$ cat config.mk
export PLATFORM = asap7
export DESIGN_NAME = framebuffer_byte_writer
export DESIGN_NICKNAME = d
export VERILOG_FILES = /design/src/rtl/framebuffer_byte_writer.sv
export SDC_FILE = /design/constraint.sdc
export NUM_CORES = 1
export LEC_CHECK = 0
export BUFFER_PORTS_ARGS = -buffer_cell BUFx2_ASAP7_75t_R
export CAP_MARGIN = 0
export CELL_PAD_IN_SITES_DETAIL_PLACEMENT = 1
export CELL_PAD_IN_SITES_GLOBAL_PLACEMENT = 2
export CORE_ASPECT_RATIO = 0.75
export CORE_UTILIZATION = 36
export CORNER = BC
export CTS_BUF_LIST = BUFx8_ASAP7_75t_R
export DETAILED_ROUTE_END_ITERATION = 7
export PLACE_DENSITY = 0.83
export SETUP_SLACK_MARGIN = 5.0
export SYNTH_ARGS = -nofsm -noshare
export SYNTH_HDL_FRONTEND = slang
export SYNTH_SLANG_ARGS = --single-unit
$ cat constraint.sdc
# times in ps, capacitances in fF
create_clock -name clk -period 210 [get_ports clk]
set_input_delay 42 -clock clk [delete_from_list [all_inputs] [get_ports clk]]
set_output_delay 42 -clock clk [all_outputs]
set_load 0.5 [all_outputs]
$ cat src/rtl/framebuffer_byte_writer.sv
// Purpose : write side of the dual-port framebuffer; turns a row-major pixel byte stream into
//           port-A byte writes so each port-B word holds {all subpanels x all colour bytes}.
// Latency : 1 cycle from an accepted byte to its port-A write (wr_en/wr_addr/wr_data registered).
// Backpressure: in_ready is high for the whole frame (STREAM) and low in IDLE; the RAM never stalls.
//
// Ports:
//   clk, reset            system clock, synchronous active-high reset
//   frame_start           pulse that (re)starts a frame at pixel (row 0, col 0), byte 0
//   in_data/in_valid/in_ready   8-bit byte stream, valid/ready handshake
//   wr_en/wr_addr/wr_data port-A byte write; address/data hold between writes
//   frame_done            one-cycle pulse coincident with the final write of a frame
//   frame_abort           one-cycle pulse when a restart discards a partially received frame
//   busy                  high while a frame is being streamed
module framebuffer_byte_writer #(
  parameter int PIXEL_WIDTH      = 64,
  parameter int PIXEL_HEIGHT     = 32,
  parameter int PIXEL_HALFHEIGHT = 16,
  parameter int BYTES_PER_PIXEL  = 2,
  localparam int SPB  = $clog2(PIXEL_HEIGHT / PIXEL_HALFHEIGHT),
  localparam int CB   = $clog2(BYTES_PER_PIXEL),
  localparam int RB   = $clog2(PIXEL_HALFHEIGHT),
  localparam int COLB = $clog2(PIXEL_WIDTH),
  localparam int AW   = SPB + CB + RB + COLB
) (
  input  logic          clk,
  input  logic          reset,
  input  logic          frame_start,
  input  logic [7:0]    in_data,
  input  logic          in_valid,
  output logic          in_ready,
  output logic          wr_en,
  output logic [AW-1:0] wr_addr,
  output logic [7:0]    wr_data,
  output logic          frame_done,
  output logic          frame_abort,
  output logic          busy
);

  // Terminal values of each cursor. BYTES_PER_PIXEL need not be a power of two,
  // so byte_idx wraps by compare rather than by overflow.
  localparam logic [CB-1:0]   BYTE_LAST = CB'(BYTES_PER_PIXEL - 1);
  localparam logic [COLB-1:0] COL_LAST  = COLB'(PIXEL_WIDTH - 1);
  localparam logic [RB-1:0]   ROW_LAST  = RB'(PIXEL_HALFHEIGHT - 1);
  localparam logic [SPB-1:0]  SP_LAST   = SPB'(PIXEL_HEIGHT / PIXEL_HALFHEIGHT - 1);

  typedef enum logic {
    ST_IDLE   = 1'b0,
    ST_STREAM = 1'b1
  } state_t;

  state_t state, state_nxt;

  // Position of the next byte to be accepted.
  logic [CB-1:0]   byte_idx,    byte_idx_nxt;
  logic [COLB-1:0] col,         col_nxt;
  logic [RB-1:0]   row_in_half, row_in_half_nxt;
  logic [SPB-1:0]  subpanel,    subpanel_nxt;

  // Set once the current frame has delivered at least one byte; a restart
  // only counts as an abort when there was something to throw away.
  logic frame_has_data, frame_has_data_nxt;

  logic accept;       // handshake completes this cycle
  logic accept_wr;    // handshake that actually produces a write
  logic last_byte;    // cursor sits on the final byte of the frame
  logic abort_nxt;
  logic [AW-1:0] cur_addr;

  // Word address (row_in_half, col) in the upper bits so port B reads one
  // pixel column of every subpanel at once; lane = {subpanel, byte_idx}.
  assign cur_addr = {row_in_half, col, subpanel, byte_idx};

  assign in_ready = (state == ST_STREAM);
  assign busy     = (state == ST_STREAM);
  assign accept   = in_valid & in_ready;

  assign last_byte = (byte_idx == BYTE_LAST) && (col == COL_LAST) &&
                     (row_in_half == ROW_LAST) && (subpanel == SP_LAST);

  always_comb begin
    state_nxt          = state;
    byte_idx_nxt       = byte_idx;
    col_nxt            = col;
    row_in_half_nxt    = row_in_half;
    subpanel_nxt       = subpanel;
    frame_has_data_nxt = frame_has_data;
    abort_nxt          = 1'b0;
    // A restart in the same cycle as a handshake drops that byte.
    accept_wr          = accept & ~frame_start;

    case (state)
      ST_IDLE: begin
        if (frame_start) begin
          state_nxt = ST_STREAM;
        end
      end
      ST_STREAM: begin
        if (frame_start) begin
          state_nxt = ST_STREAM;
        end else if (accept && last_byte) begin
          state_nxt = ST_IDLE;
        end
      end
      default: state_nxt = ST_IDLE;
    endcase

    if (frame_start) begin
      abort_nxt          = (state == ST_STREAM) && frame_has_data;
      byte_idx_nxt       = '0;
      col_nxt            = '0;
      row_in_half_nxt    = '0;
      subpanel_nxt       = '0;
      frame_has_data_nxt = 1'b0;
    end else if (accept_wr) begin
      // Odometer: byte -> column -> row within subpanel -> subpanel. The last
      // byte rolls every digit over, leaving all cursors at zero for the next frame.
      frame_has_data_nxt = ~last_byte;
      if (byte_idx == BYTE_LAST) begin
        byte_idx_nxt = '0;
        if (col == COL_LAST) begin
          col_nxt = '0;
          if (row_in_half == ROW_LAST) begin
            row_in_half_nxt = '0;
            if (subpanel == SP_LAST) begin
              subpanel_nxt = '0;
            end else begin
              subpanel_nxt = subpanel + 1'b1;
            end
          end else begin
            row_in_half_nxt = row_in_half + 1'b1;
          end
        end else begin
          col_nxt = col + 1'b1;
        end
      end else begin
        byte_idx_nxt = byte_idx + 1'b1;
      end
    end
  end

  always_ff @(posedge clk) begin
    if (reset) begin
      state          <= ST_IDLE;
      byte_idx       <= '0;
      col            <= '0;
      row_in_half    <= '0;
      subpanel       <= '0;
      frame_has_data <= 1'b0;
      wr_en          <= 1'b0;
      wr_addr        <= '0;
      wr_data        <= '0;
      frame_done     <= 1'b0;
      frame_abort    <= 1'b0;
    end else begin
      state          <= state_nxt;
      byte_idx       <= byte_idx_nxt;
      col            <= col_nxt;
      row_in_half    <= row_in_half_nxt;
      subpanel       <= subpanel_nxt;
      frame_has_data <= frame_has_data_nxt;
      wr_en          <= accept_wr;
      frame_done     <= accept_wr & last_byte;
      frame_abort    <= abort_nxt;
      // Address/data hold their last value between writes.
      if (accept_wr) begin
        wr_addr <= cur_addr;
        wr_data <= in_data;
      end
    end
  end

endmodule

==> results of run 1 <==
## critical path, cell delays in order (launching register included)
cell and delay [ps]:
DFFHQNx1 51, OR4x1 39, OR2x2 25, OR5x1 37
OA211x2 29
## routing by layer
metal  track usage [%]  wire length (µm)  vias to the layer above  share of wire, %
M1                   -                 -                      642                 -
M2               12.84               191                      828                43
M3               10.47               197                       68                44
M4               2.005                31                       33               6.9
M5               3.247                28                        0               6.3
M6                   0                 0                        0                 0
M7                   0                 0                        -                 0
## worst min path at each step
| stage | to | cells after the start |
|---|---|---|
| global route | frame_done | 2 |
| finish | frame_done | 2 |
| floorplan | wr_addr[0] | 1 |
| global placement | frame_abort | 2 |
| CTS | frame_done | 2 |
| detailed placement | frame_abort | 2 |
## cell type report
cell class / count / area (µm²) / share of cell area (%)
Clock buffer: 5 / 0.8748 / 3.207
Multi-Input combinational cell: 91 / 9.681 / 35.49
Timing Repair Buffer: 40 / 2.974 / 10.90
Tap cell: 50 / 1.458 / 5.345
Sequential cell: 37 / 10.79 / 39.55
Inverter: 33 / 1.443 / 5.291
Clock inverter: 1 / 0.05832 / 0.2138
## sequential cells by signal, summed over array words and instances, names as in the netlist
name / flops
frame_abort: 1
col: 6
busy: 1
wr_addr: 12
byte_idx: 1
wr_en: 1
wr_data: 8
frame_done: 1
row_in_half: 4
frame_has_data: 1
subpanel: 1
## cell families (layout without fill, tap and decap cells)
logic type | count (synthesis) | in the layout | share of synthesized area [%]
AOI/OAI and AO/OA | 32 | 32 | 17.39
xor gates and xnor gates | 1 | 1 | 0.7033
buffers and inverters | 43 | 79 | 10.23
DFF | 37 | 37 | 47.31
and+or+nand+nor | 58 | 58 | 24.36
## layout by cell type (no fill, tap or decap), types with 2 or more instances in the layout
cell / count
DFFHQNx1: 37
BUFx2: 36
INVx1: 33
OA211x2: 23
NAND2x1: 14
OR2x2: 9
AND3x1: 7
NOR2x1: 6
OR3x1: 5
BUFx8: 5
OR5x1: 4
BUFx3: 4
OA21x2: 3
OR4x1: 3
OR4x2: 2
AND2x2: 2
NOR3x1: 2
OAI21x1: 2
## through the flow
step           cell area, µm²  util, %
2_1_floorplan           22.80        -
3_3_place_gp            26.35    42.77
3_5_place_dp            26.35    42.77
4_1_cts                 27.28    44.28
5_1_grt                 27.28    44.28
6_report                27.28    44.28
## power groups by stage
| stage | logic [mW] | clock network, mW | registers [mW] |
|---|---|---|---|
| finish | 0.0401 | 0.197 | 0.279 |
| global route | 0.0424 | 0.207 | 0.279 |
| CTS | 0.0407 | 0.200 | 0.279 |
| detailed placement | 0.0405 | 0 | 0.287 |
| global placement | 0.0400 | 0 | 0.287 |
| floorplan | 0.0269 | 0 | 0.287 |
==> results by group, run 1 <==
Critical path
  • R2r endpoint: subpanel
  • Cell count of the worst reg-to-reg path: 4
  • Worst Path Required: 244 ps
  • Worst Setup Start Kind: flip-flop
  • Crit Path Max Fanout: 5
  • Worst Setup EP: subpanel
  • Crit path capture type: flip-flop
  • Flop-to-flop setup slack: 28 ps
  • Crit. Startpoint: col[1]
  • R2R Path Start: col[1]
  • CP Class: flip-flop to flip-flop
  • CP arrival: 216 ps

Route
  • ANT nets after route: 0
  • 1st-iter DRT viols: 10
  • WL final: 448 µm
  • Via count: 1571
  • DRT Pass-1 Iters: 3
  • Vias per cell: 6.113
  • Wire per inst: 1.743 µm
  • Drt drc: 0

Place
  • Dpl hpwl: 336.8 µm
  • Final GP Congestion: 0.5140
  • Setup slack at placement: 21.86 ps
  • Port bufs: 36
  • Dpl cells: 251

Clocking
  • Clock sink count: 37
  • Root buffer cell: BUFx8
  • Clk Latency, worst-skew pair: 36 ps
  • Post-CTS Hold Buffers: 0
  • TritonCTS clock tree: done
  • Cts bufs inserted: 5
  • Resized Gates After CTS: 0
  • H-tree Lvls: 2
  • Clock Path Buffers: 2
  • Worst-path clk slew: 11 ps
  • Post-CTS Repair Setup Buffers: 0

Final layout
  • Ratio of cells with drive above 1 in the final layout: 43.48%
  • # diodes: 0
  • Fillers: 403
  • Post-Layout Cell Count: 257
  • Final net count: 220
  • P&R area growth vs syn: 19.63%

STA
  • Hold Vio Cnt, Final: 0
  • Period utilisation layout: 86.88%
  • Slew HR: 72.21%
  • Fin crit period: 182.4 ps
  • RSZ-0062 raised after global routing: no
  • Hold_ws: 22.51 ps
  • Setup violations, final: 0
  • Slew Limit Fails: 0
  • Clock Skew: 1.486 ps
  • Max Fclk: 5481 MHz
  • Fin Setup TNS: 0 ps
  • Fin worst setup slack: 27.55 ps
  • Tightest Pin Transition: 88.94 ps

Yosys
  • Register area share after synthesis: 47.31%
  • Async SR Flop Fraction: 0%
  • Count leader, synth: DFFHQNx1
  • Synth Register Bits: 37
  • Synth unique cells: 27
  • Syn_nets: 183
  • Gate Count Post-Synth: 171
  • Most common library cells after synthesis: DFFHQNx1, INVx1, OA211x2
  • Syn avg cell area: 0.1334 µm²
  • Area leader, netlist: DFFHQNx1
  • Ys flop type: DFFHQNx1
  • Ys Warns: 1
  • Mapped cell area: 22.80 µm²
  • Synth area leaders: DFFHQNx1, OA211x2, INVx1
  • Top cell type's share of synthesized area: 47.31%

Pwr
  • Internal power: 0.4064 mW
  • Sequential power share: 54.1%
  • Pwr Density: 18940 mW/mm²
  • Net Switching: 0.1101 mW
  • Total power: 0.5165 mW
  • Pleak: 17.24 nW
  • VDD IR max: 5.415 mV
  • Sw Share: 21.32%
  • Clk pwr share: 38.2%
  • Combinational Power Share: 7.8%

Global routing
  • Total GRT Usage: 5.808%
  • Vias in the first global route: 1575
  • Global-route wire length before repair: 722 µm
  • Largest net degree at the start of global routing: 22
  • Grt ovf: 0

Floorplan
  • Die Y: 8.892 µm
  • Core region area: 61.60 µm²
  • Die width: 11.19 µm
  • Die area: 99.49 µm²
  • Cell row count: 25
  • Starting density of the core: 37.02%
  • I/O pins: 37

Worst hold path
  • Hold path start: reset
  • Worst min-delay path class: primary input to flip-flop

Run
  • Max_cap viols: 0

Outcome
  • Status: finished, final reports clean
Note: power is estimated with default switching activity, not from simulation.
==> inputs of run 2 (changes only) <==
--- a/config.mk
+++ b/config.mk
@@ -14,7 +14,7 @@
 export CORNER = BC
 export CTS_BUF_LIST = BUFx8_ASAP7_75t_R
 export DETAILED_ROUTE_END_ITERATION = 7
-export PLACE_DENSITY = 0.83
+export PLACE_DENSITY_LB_ADDON = 0.3
 export SETUP_SLACK_MARGIN = 5.0
 export SYNTH_ARGS = -nofsm -noshare
 export SYNTH_HDL_FRONTEND = slang
==> run 2 against run 1 <==
Net effect:
- final cell count grew 1.2%
- setup slack lost 4.4 ps
- global-route usage grew 0.22 points
- hold slack lost 0.96 ps
- design area grew 1.3%
- clock-buffer cell count grew 1
- sequential share of layout area shrank 0.52 points
- utilization grew 0.59 points
- sequential power is essentially flat
==> results by group, run 2 (synthesized netlist as in run 1, its figures left out) <==
Outcome
  • Status: finished, final reports clean (unchanged)

Critical path
  • Worst path slowest cell: DFFHQNx1 (unchanged)
  • CP max stage delay: 51 ps (about the same)
  • Crit Path Max Fanout: 5 (unchanged)
  • CP arrival: 221 ps (was 216 ps)
  • Crit path capture type: flip-flop (unchanged)
  • Worst Path Required: 244 ps (about the same)
  • CP Class: flip-flop to flip-flop (unchanged)
  • Worst Setup Start Kind: flip-flop (unchanged)
  • Crit-path cells: OR4x1 > OR2x2 > OR5x1 > OA211x2 (unchanged)

Floorplan
  • I/O pins: 37 (unchanged)
  • Core region area: 61.60 µm² (unchanged)
  • Cell row count: 25 (unchanged)
  • Die width: 11.19 µm (unchanged)
  • Die Y: 8.892 µm (unchanged)
  • Starting density of the core: 37.02% (unchanged)
  • Die area: 99.49 µm² (unchanged)

Global routing
  • Largest net degree at the start of global routing: 22 (unchanged)
  • Grt ovf: 0 (unchanged)
  • Vias in the first global route: 1611 (was 1575)
  • Global-route wire length before repair: 762 µm (was 722 µm)
  • Total GRT Usage: 6.029% (was 5.808%)

Clocking
  • Root buffer cell: BUFx8 (unchanged)
  • TritonCTS clock tree: done (unchanged)
  • Post-CTS Hold Buffers: 0 (unchanged)
  • H-tree Lvls: 2 (unchanged)
  • Cts bufs inserted: 5 (unchanged)
  • Post-CTS Repair Setup Buffers: 0 (unchanged)
  • Resized Gates After CTS: 0 (unchanged)
  • Worst-path clk slew: 12 ps (was 11 ps)
  • Clock sink count: 37 (unchanged)
  • Clk Latency, worst-skew pair: 36 ps (about the same)
  • Clock Path Buffers: 2 (unchanged)

STA
  • Hold_ws: 21.55 ps (was 22.51 ps)
  • Max Fclk: 5352 MHz (was 5481 MHz)
  • RSZ-0062 raised after global routing: no (unchanged)
  • Period utilisation layout: 88.97% (was 86.88%)
  • Setup violations, final: 0 (unchanged)
  • Fin worst setup slack: 23.16 ps (was 27.55 ps)
  • Clock Skew: 1.679 ps (was 1.486 ps)
  • Hold Vio Cnt, Final: 0 (unchanged)
  • Fin Setup TNS: 0 ps (unchanged)
  • Tightest Pin Transition: 82.84 ps (was 88.94 ps)
  • Fin crit period: 186.8 ps (was 182.4 ps)
  • Slew Limit Fails: 0 (unchanged)
  • Slew HR: 74.11% (was 72.21%)

Pwr
  • Clk pwr share: 42.5% (was 38.2%)
  • Sw Share: 22.32% (was 21.32%)
  • Sequential power share: 50.3% (was 54.1%)
  • Net Switching: 0.1239 mW (was 0.1101 mW)
  • VDD IR max: 4.895 mV (was 5.415 mV)
  • Pwr Density: 20080 mW/mm² (was 18940 mW/mm²)
  • Pleak: 17.63 nW (was 17.24 nW)
  • Total power: 0.5550 mW (was 0.5165 mW)
  • Internal power: 0.4311 mW (was 0.4064 mW)
  • Combinational Power Share: 7.2% (was 7.8%)

Final layout
  • Number of flip-flops under the largest register name: 12 (unchanged)
  • Largest reg by FF count: wr_addr (unchanged)
  • Util after Layout: 44.88% (was 44.28%)
  • Ratio of cells with drive above 1 in the final layout: 44.29% (was 43.48%)
  • Largest regs: wr_addr (12), wr_data (8), col (6) (unchanged)
  • Most frequent cells in the layout: DFFHQNx1, BUFx2, INVx1 (unchanged)
  • Most common cell after layout, fill and taps aside: DFFHQNx1 (unchanged)
  • Post-Layout Cell Count: 260 (was 257)
  • Post-route cell area: 27.64 µm² (was 27.28 µm²)
  • Final net count: 221 (was 220)
  • # diodes: 0 (unchanged)
  • P&R area growth vs syn: 21.23% (was 19.63%)
  • Fillers: 408 (was 403)

Route
  • WL final: 463 µm (was 448 µm)
  • DRT Pass-1 Iters: 4 (was 3)
  • 1st-iter DRT viols: 38 (was 10)
  • Drt drc: 0 (unchanged)
  • Wire per inst: 1.781 µm (was 1.743 µm)
  • Vias per cell: 6.165 (was 6.113)
  • Via count: 1603 (was 1571)
  • ANT nets after route: 0 (unchanged)

Place
  • Dpl cells: 252 (was 251)
  • Final GP Congestion: 0.5189 (was 0.5140)
  • Port bufs: 36 (unchanged)
  • Setup slack at placement: 18.58 ps (was 21.86 ps)
  • Dpl hpwl: 346.7 µm (was 336.8 µm)
  • Placed cell areas: 26.43 µm² (was 26.35 µm²)

Worst hold path
  • Worst min-delay path class: primary input to flip-flop (unchanged)

Run
  • Max_cap viols: 0 (unchanged)
## run 2: changes by cell type in the layout (fill, tap and decap cells not counted)
| cell | before | now |
|---|---|---|
| BUFx3 | 4 | 5 |
| BUFx8 | 5 | 6 |
| INVx2 | 1 | 0 |
| INVx3 | 0 | 1 |
| INVx4 | 0 | 1 |
## run 2: worst max-delay path, delay by kind of cell, from the launching register on
kind / cells / cell delay (ps)
flops: 1 / 51
compound gates: 1 / 30
simple gates: 3 / 103
## run 2: per-layer routing
metal	vias to the layer above	wire (µm)	global-route usage [%]
M1	646	-	-
M3	85	198	10.70
M5	0	25	2.468
M6	0	0	0
M2	844	203	14.31
M7	-	0	0
M4	28	36	2.046
## run 2: power by group through the flow
| stage | clock network, mW | logic [mW] | registers [mW] |
|---|---|---|---|
| floorplan | 0 | 0.0269 | 0.287 |
| global placement | 0 | 0.0401 | 0.287 |
| detailed placement | 0 | 0.0405 | 0.287 |
| CTS | 0.238 | 0.0406 | 0.279 |
| global route | 0.245 | 0.0427 | 0.279 |
| finish | 0.236 | 0.0400 | 0.279 |
## run 2: path summary, 6_finish.rpt
path,startpoint,end,slack (ps),depth (start not counted)
max,col[1],subpanel,23,4
min,reset,wr_addr[0],22,2
max reg2reg,col[1],subpanel,23,4
min reg2reg,frame_has_data,frame_abort,41,2
## run 2: cell type report
cell class	count	area (µm²)	share of cell area (%)
well taps	50	1.458	5.274
flip-flops and latches	37	10.79	39.03
clock buffers	6	1.050	3.797
multi-input cells	91	9.681	35.02
clock inverters	2	0.1604	0.5802
inverters	33	1.443	5.222
repair buffers	41	3.062	11.08
==> inputs of run 3 (changes only) <==
--- a/config.mk
+++ b/config.mk
@@ -10,7 +10,7 @@
 export CELL_PAD_IN_SITES_DETAIL_PLACEMENT = 1
 export CELL_PAD_IN_SITES_GLOBAL_PLACEMENT = 2
 export CORE_ASPECT_RATIO = 0.75
-export CORE_UTILIZATION = 36
+export CORE_UTILIZATION = 33
 export CORNER = BC
 export CTS_BUF_LIST = BUFx8_ASAP7_75t_R
 export DETAILED_ROUTE_END_ITERATION = 7
==> constraint.sdc (replaced) <==
# times in ps, capacitances in fF
create_clock -name clk -period 169 [get_ports clk]
set_input_delay 33.8 -clock clk [delete_from_list [all_inputs] [get_ports clk]]
set_output_delay 33.8 -clock clk [all_outputs]
set_load 0.5 [all_outputs]
==> run 3 against run 2 <==
Net effect:
- sequential power grew 24%
- combinational power increased by 31%
- clock skew about the same
- register-to-register slack got worse by 20 ps
- clock power rose by 19%
- critical path depth did not move
- via count up 3.9%
- design area up 4.7%
- routed wire length shrank 0.22%
- critical endpoint is now col[5]
- largest power group unchanged
==> results by group, run 3 (synthesized netlist as in run 1, its figures left out) <==
Place
  • Dpl hpwl: 362 µm (was 346.7 µm)
  • Port bufs: 36 (unchanged)
  • Setup slack at placement: -2.756 ps (was 18.58 ps)
  • Final GP Congestion: 0.5207 (was 0.5189)

Worst hold path
  • Worst min-delay path class: primary input to flip-flop (unchanged)
  • WHS Path Cells: 3 (was 2)

Route
  • ANT nets after route: 0 (unchanged)
  • DRT Pass-1 Iters: 3 (was 4)
  • Via count: 1665 (was 1603)
  • WL final: 462 µm (was 463 µm)
  • Drt drc: 0 (unchanged)
  • Vias per cell: 6.055 (was 6.165)
  • 1st-iter DRT viols: 31 (was 38)
  • Wire per inst: 1.680 µm (was 1.781 µm)

Clocking
  • TritonCTS clock tree: done (unchanged)
  • Clk Latency, worst-skew pair: 36 ps (about the same)
  • Worst-path clk slew: 11 ps (was 12 ps)
  • Clock Path Buffers: 2 (unchanged)
  • Clock sink count: 37 (unchanged)
  • H-tree Lvls: 2 (unchanged)
  • Cts bufs inserted: 5 (unchanged)
  • Resized Gates After CTS: 0 (unchanged)
  • Root buffer cell: BUFx8 (unchanged)

Final layout
  • Most frequent cells in the layout: BUFx2, DFFHQNx1, INVx1 (was DFFHQNx1, BUFx2, INVx1)
  • Ratio of cells with drive above 1 in the final layout: 48.43% (was 44.29%)
  • # diodes: 0 (unchanged)
  • P&R area growth vs syn: 26.98% (was 21.23%)
  • Most common cell after layout, fill and taps aside: BUFx2 (was DFFHQNx1)
  • Number of flip-flops under the largest register name: 12 (unchanged)
  • Largest regs: wr_addr (12), wr_data (8), col (6) (unchanged)
  • Util after Layout: 43.16% (was 44.88%)
  • Final net count: 234 (was 221)
  • Largest reg by FF count: wr_addr (unchanged)

Critical path
  • Worst Setup EP: col[5] (was subpanel)
  • Crit. Startpoint: col[1] (unchanged)
  • Crit Path Max Fanout: 4 (was 5)
  • CP Class: flip-flop to flip-flop (unchanged)
  • Cell count of the worst reg-to-reg path: 4 (unchanged)
  • Crit path capture type: flip-flop (unchanged)
  • Flop-to-flop setup slack: 4 ps (was 23 ps)
  • Worst Setup Start Kind: flip-flop (unchanged)
  • R2r endpoint: col[5] (was subpanel)
  • Worst Path Required: 192 ps (was 244 ps)
  • CP arrival: 189 ps (was 221 ps)
  • R2R Path Start: col[1] (unchanged)

Floorplan
  • Starting density of the core: 33.99% (was 37.02%)
  • I/O pins: 37 (unchanged)
  • Die width: 11.60 µm (was 11.19 µm)
  • Cell row count: 26 (was 25)
  • Die area: 106.7 µm² (was 99.49 µm²)
  • Core region area: 67.10 µm² (was 61.60 µm²)
  • Die Y: 9.199 µm (was 8.892 µm)

Pwr
  • Pwr Density: 23470 mW/mm² (was 20080 mW/mm²)
  • VDD IR max: 5.187 mV (was 4.895 mV)
  • Pleak: 19.66 nW (was 17.63 nW)
  • Net Switching: 0.1441 mW (was 0.1239 mW)
  • Internal power: 0.5354 mW (was 0.4311 mW)
  • Sequential power share: 51.0% (was 50.3%)
  • Sw Share: 21.20% (was 22.32%)
  • Clk pwr share: 41.3% (was 42.5%)
  • Combinational Power Share: 7.7% (was 7.2%)

Global routing
  • Vias in the first global route: 1625 (was 1611)
  • Largest net degree at the start of global routing: 22 (unchanged)
  • Global-route wire length before repair: 747 µm (was 762 µm)
  • Grt ovf: 0 (unchanged)
  • Total GRT Usage: 5.483% (was 6.029%)

STA
  • Fin Setup TNS: 0 ps (unchanged)
  • Slew Limit Fails: 0 (unchanged)
  • Hold_ws: 22.15 ps (was 21.55 ps)
  • Tightest Pin Transition: 84.10 ps (was 82.84 ps)
  • RSZ-0062 raised after global routing: yes (was no)
  • Setup violations, final: 0 (unchanged)
  • Fin worst setup slack: 3.605 ps (was 23.16 ps)
  • Max Fclk: 6046 MHz (was 5352 MHz)
  • Fin crit period: 165.4 ps (was 186.8 ps)
  • Clock Skew: 1.703 ps (was 1.679 ps)
  • Slew HR: 73.72% (was 74.11%)
  • Hold Vio Cnt, Final: 0 (unchanged)
  • Period utilisation layout: 97.87% (was 88.97%)

Run
  • Max_cap viols: 0 (unchanged)

Outcome
  • Status: finished, final reports clean (unchanged)
-- run 3: worst max-delay path: stages, from the launching register on --
cell and delay (ps):
DFFHQNx2 46, OR3x1 26, OR5x1 39, OR3x1 30, AOI221x1 13
-- run 3: layer usage --
layer,routed length (µm),GRT usage [%],part of all wire [%],up-vias
M7,0,0,0,-
M3,217,10.99,47,74
M6,0,0,0,0
M1,-,-,-,672
M5,24,2.555,5.2,0
M2,189,11.34,41,889
M4,30,1.869,6.5,30
-- run 3: layout make-up --
type / count / area [µm²]
Fill cell: 436 / 38.14
Sequential cell: 37 / 10.82
Multi-Input combinational cell: 91 / 9.681
Timing Repair Buffer: 54 / 4.316
Tap cell: 52 / 1.516
Inverter: 33 / 1.458
Clock buffer: 6 / 1.050
Clock inverter: 2 / 0.1166
-- run 3: worst min path at each step --
stage                   startpoint          end  slack (ps)
finish                       reset   wr_addr[0]          22
global route                 reset   wr_addr[0]          21
CTS                          reset   wr_addr[0]          21
detailed placement  frame_has_data  frame_abort          42
global placement    frame_has_data  frame_abort          42
floorplan                    reset   wr_addr[0]          30
-- run 3: what timing repair did --
action | in CTS | in global routing
hold buffers | 0 | 0
gates cloned | 0 | 0
pin swaps | 3 | 0
setup buffers | 1 | 0
endpoints found under the setup margin | 6 | 5
-- run 3: per-stage QoR --
stage / cell area [µm²] / instances / power (mW)
after global routing: 28.96 / 275 / 0.6950
after global placement: 27.70 / 266 / 0.4087
after floorplan: 22.88 / 171 / 0.3903
final: 28.96 / 275 / 0.6795
after CTS: 28.96 / 275 / 0.6855
after detailed placement: 27.70 / 266 / 0.4096
-- run 3: power by group through the flow --
stage	Combinational (mW)	Clock, mW	Sequential, mW
after floorplan	0.0338	0	0.356
after global placement	0.0520	0	0.357
after detailed placement	0.0528	0	0.357
after CTS	0.0529	0.286	0.347
after global routing	0.0555	0.292	0.347
final	0.0523	0.280	0.347
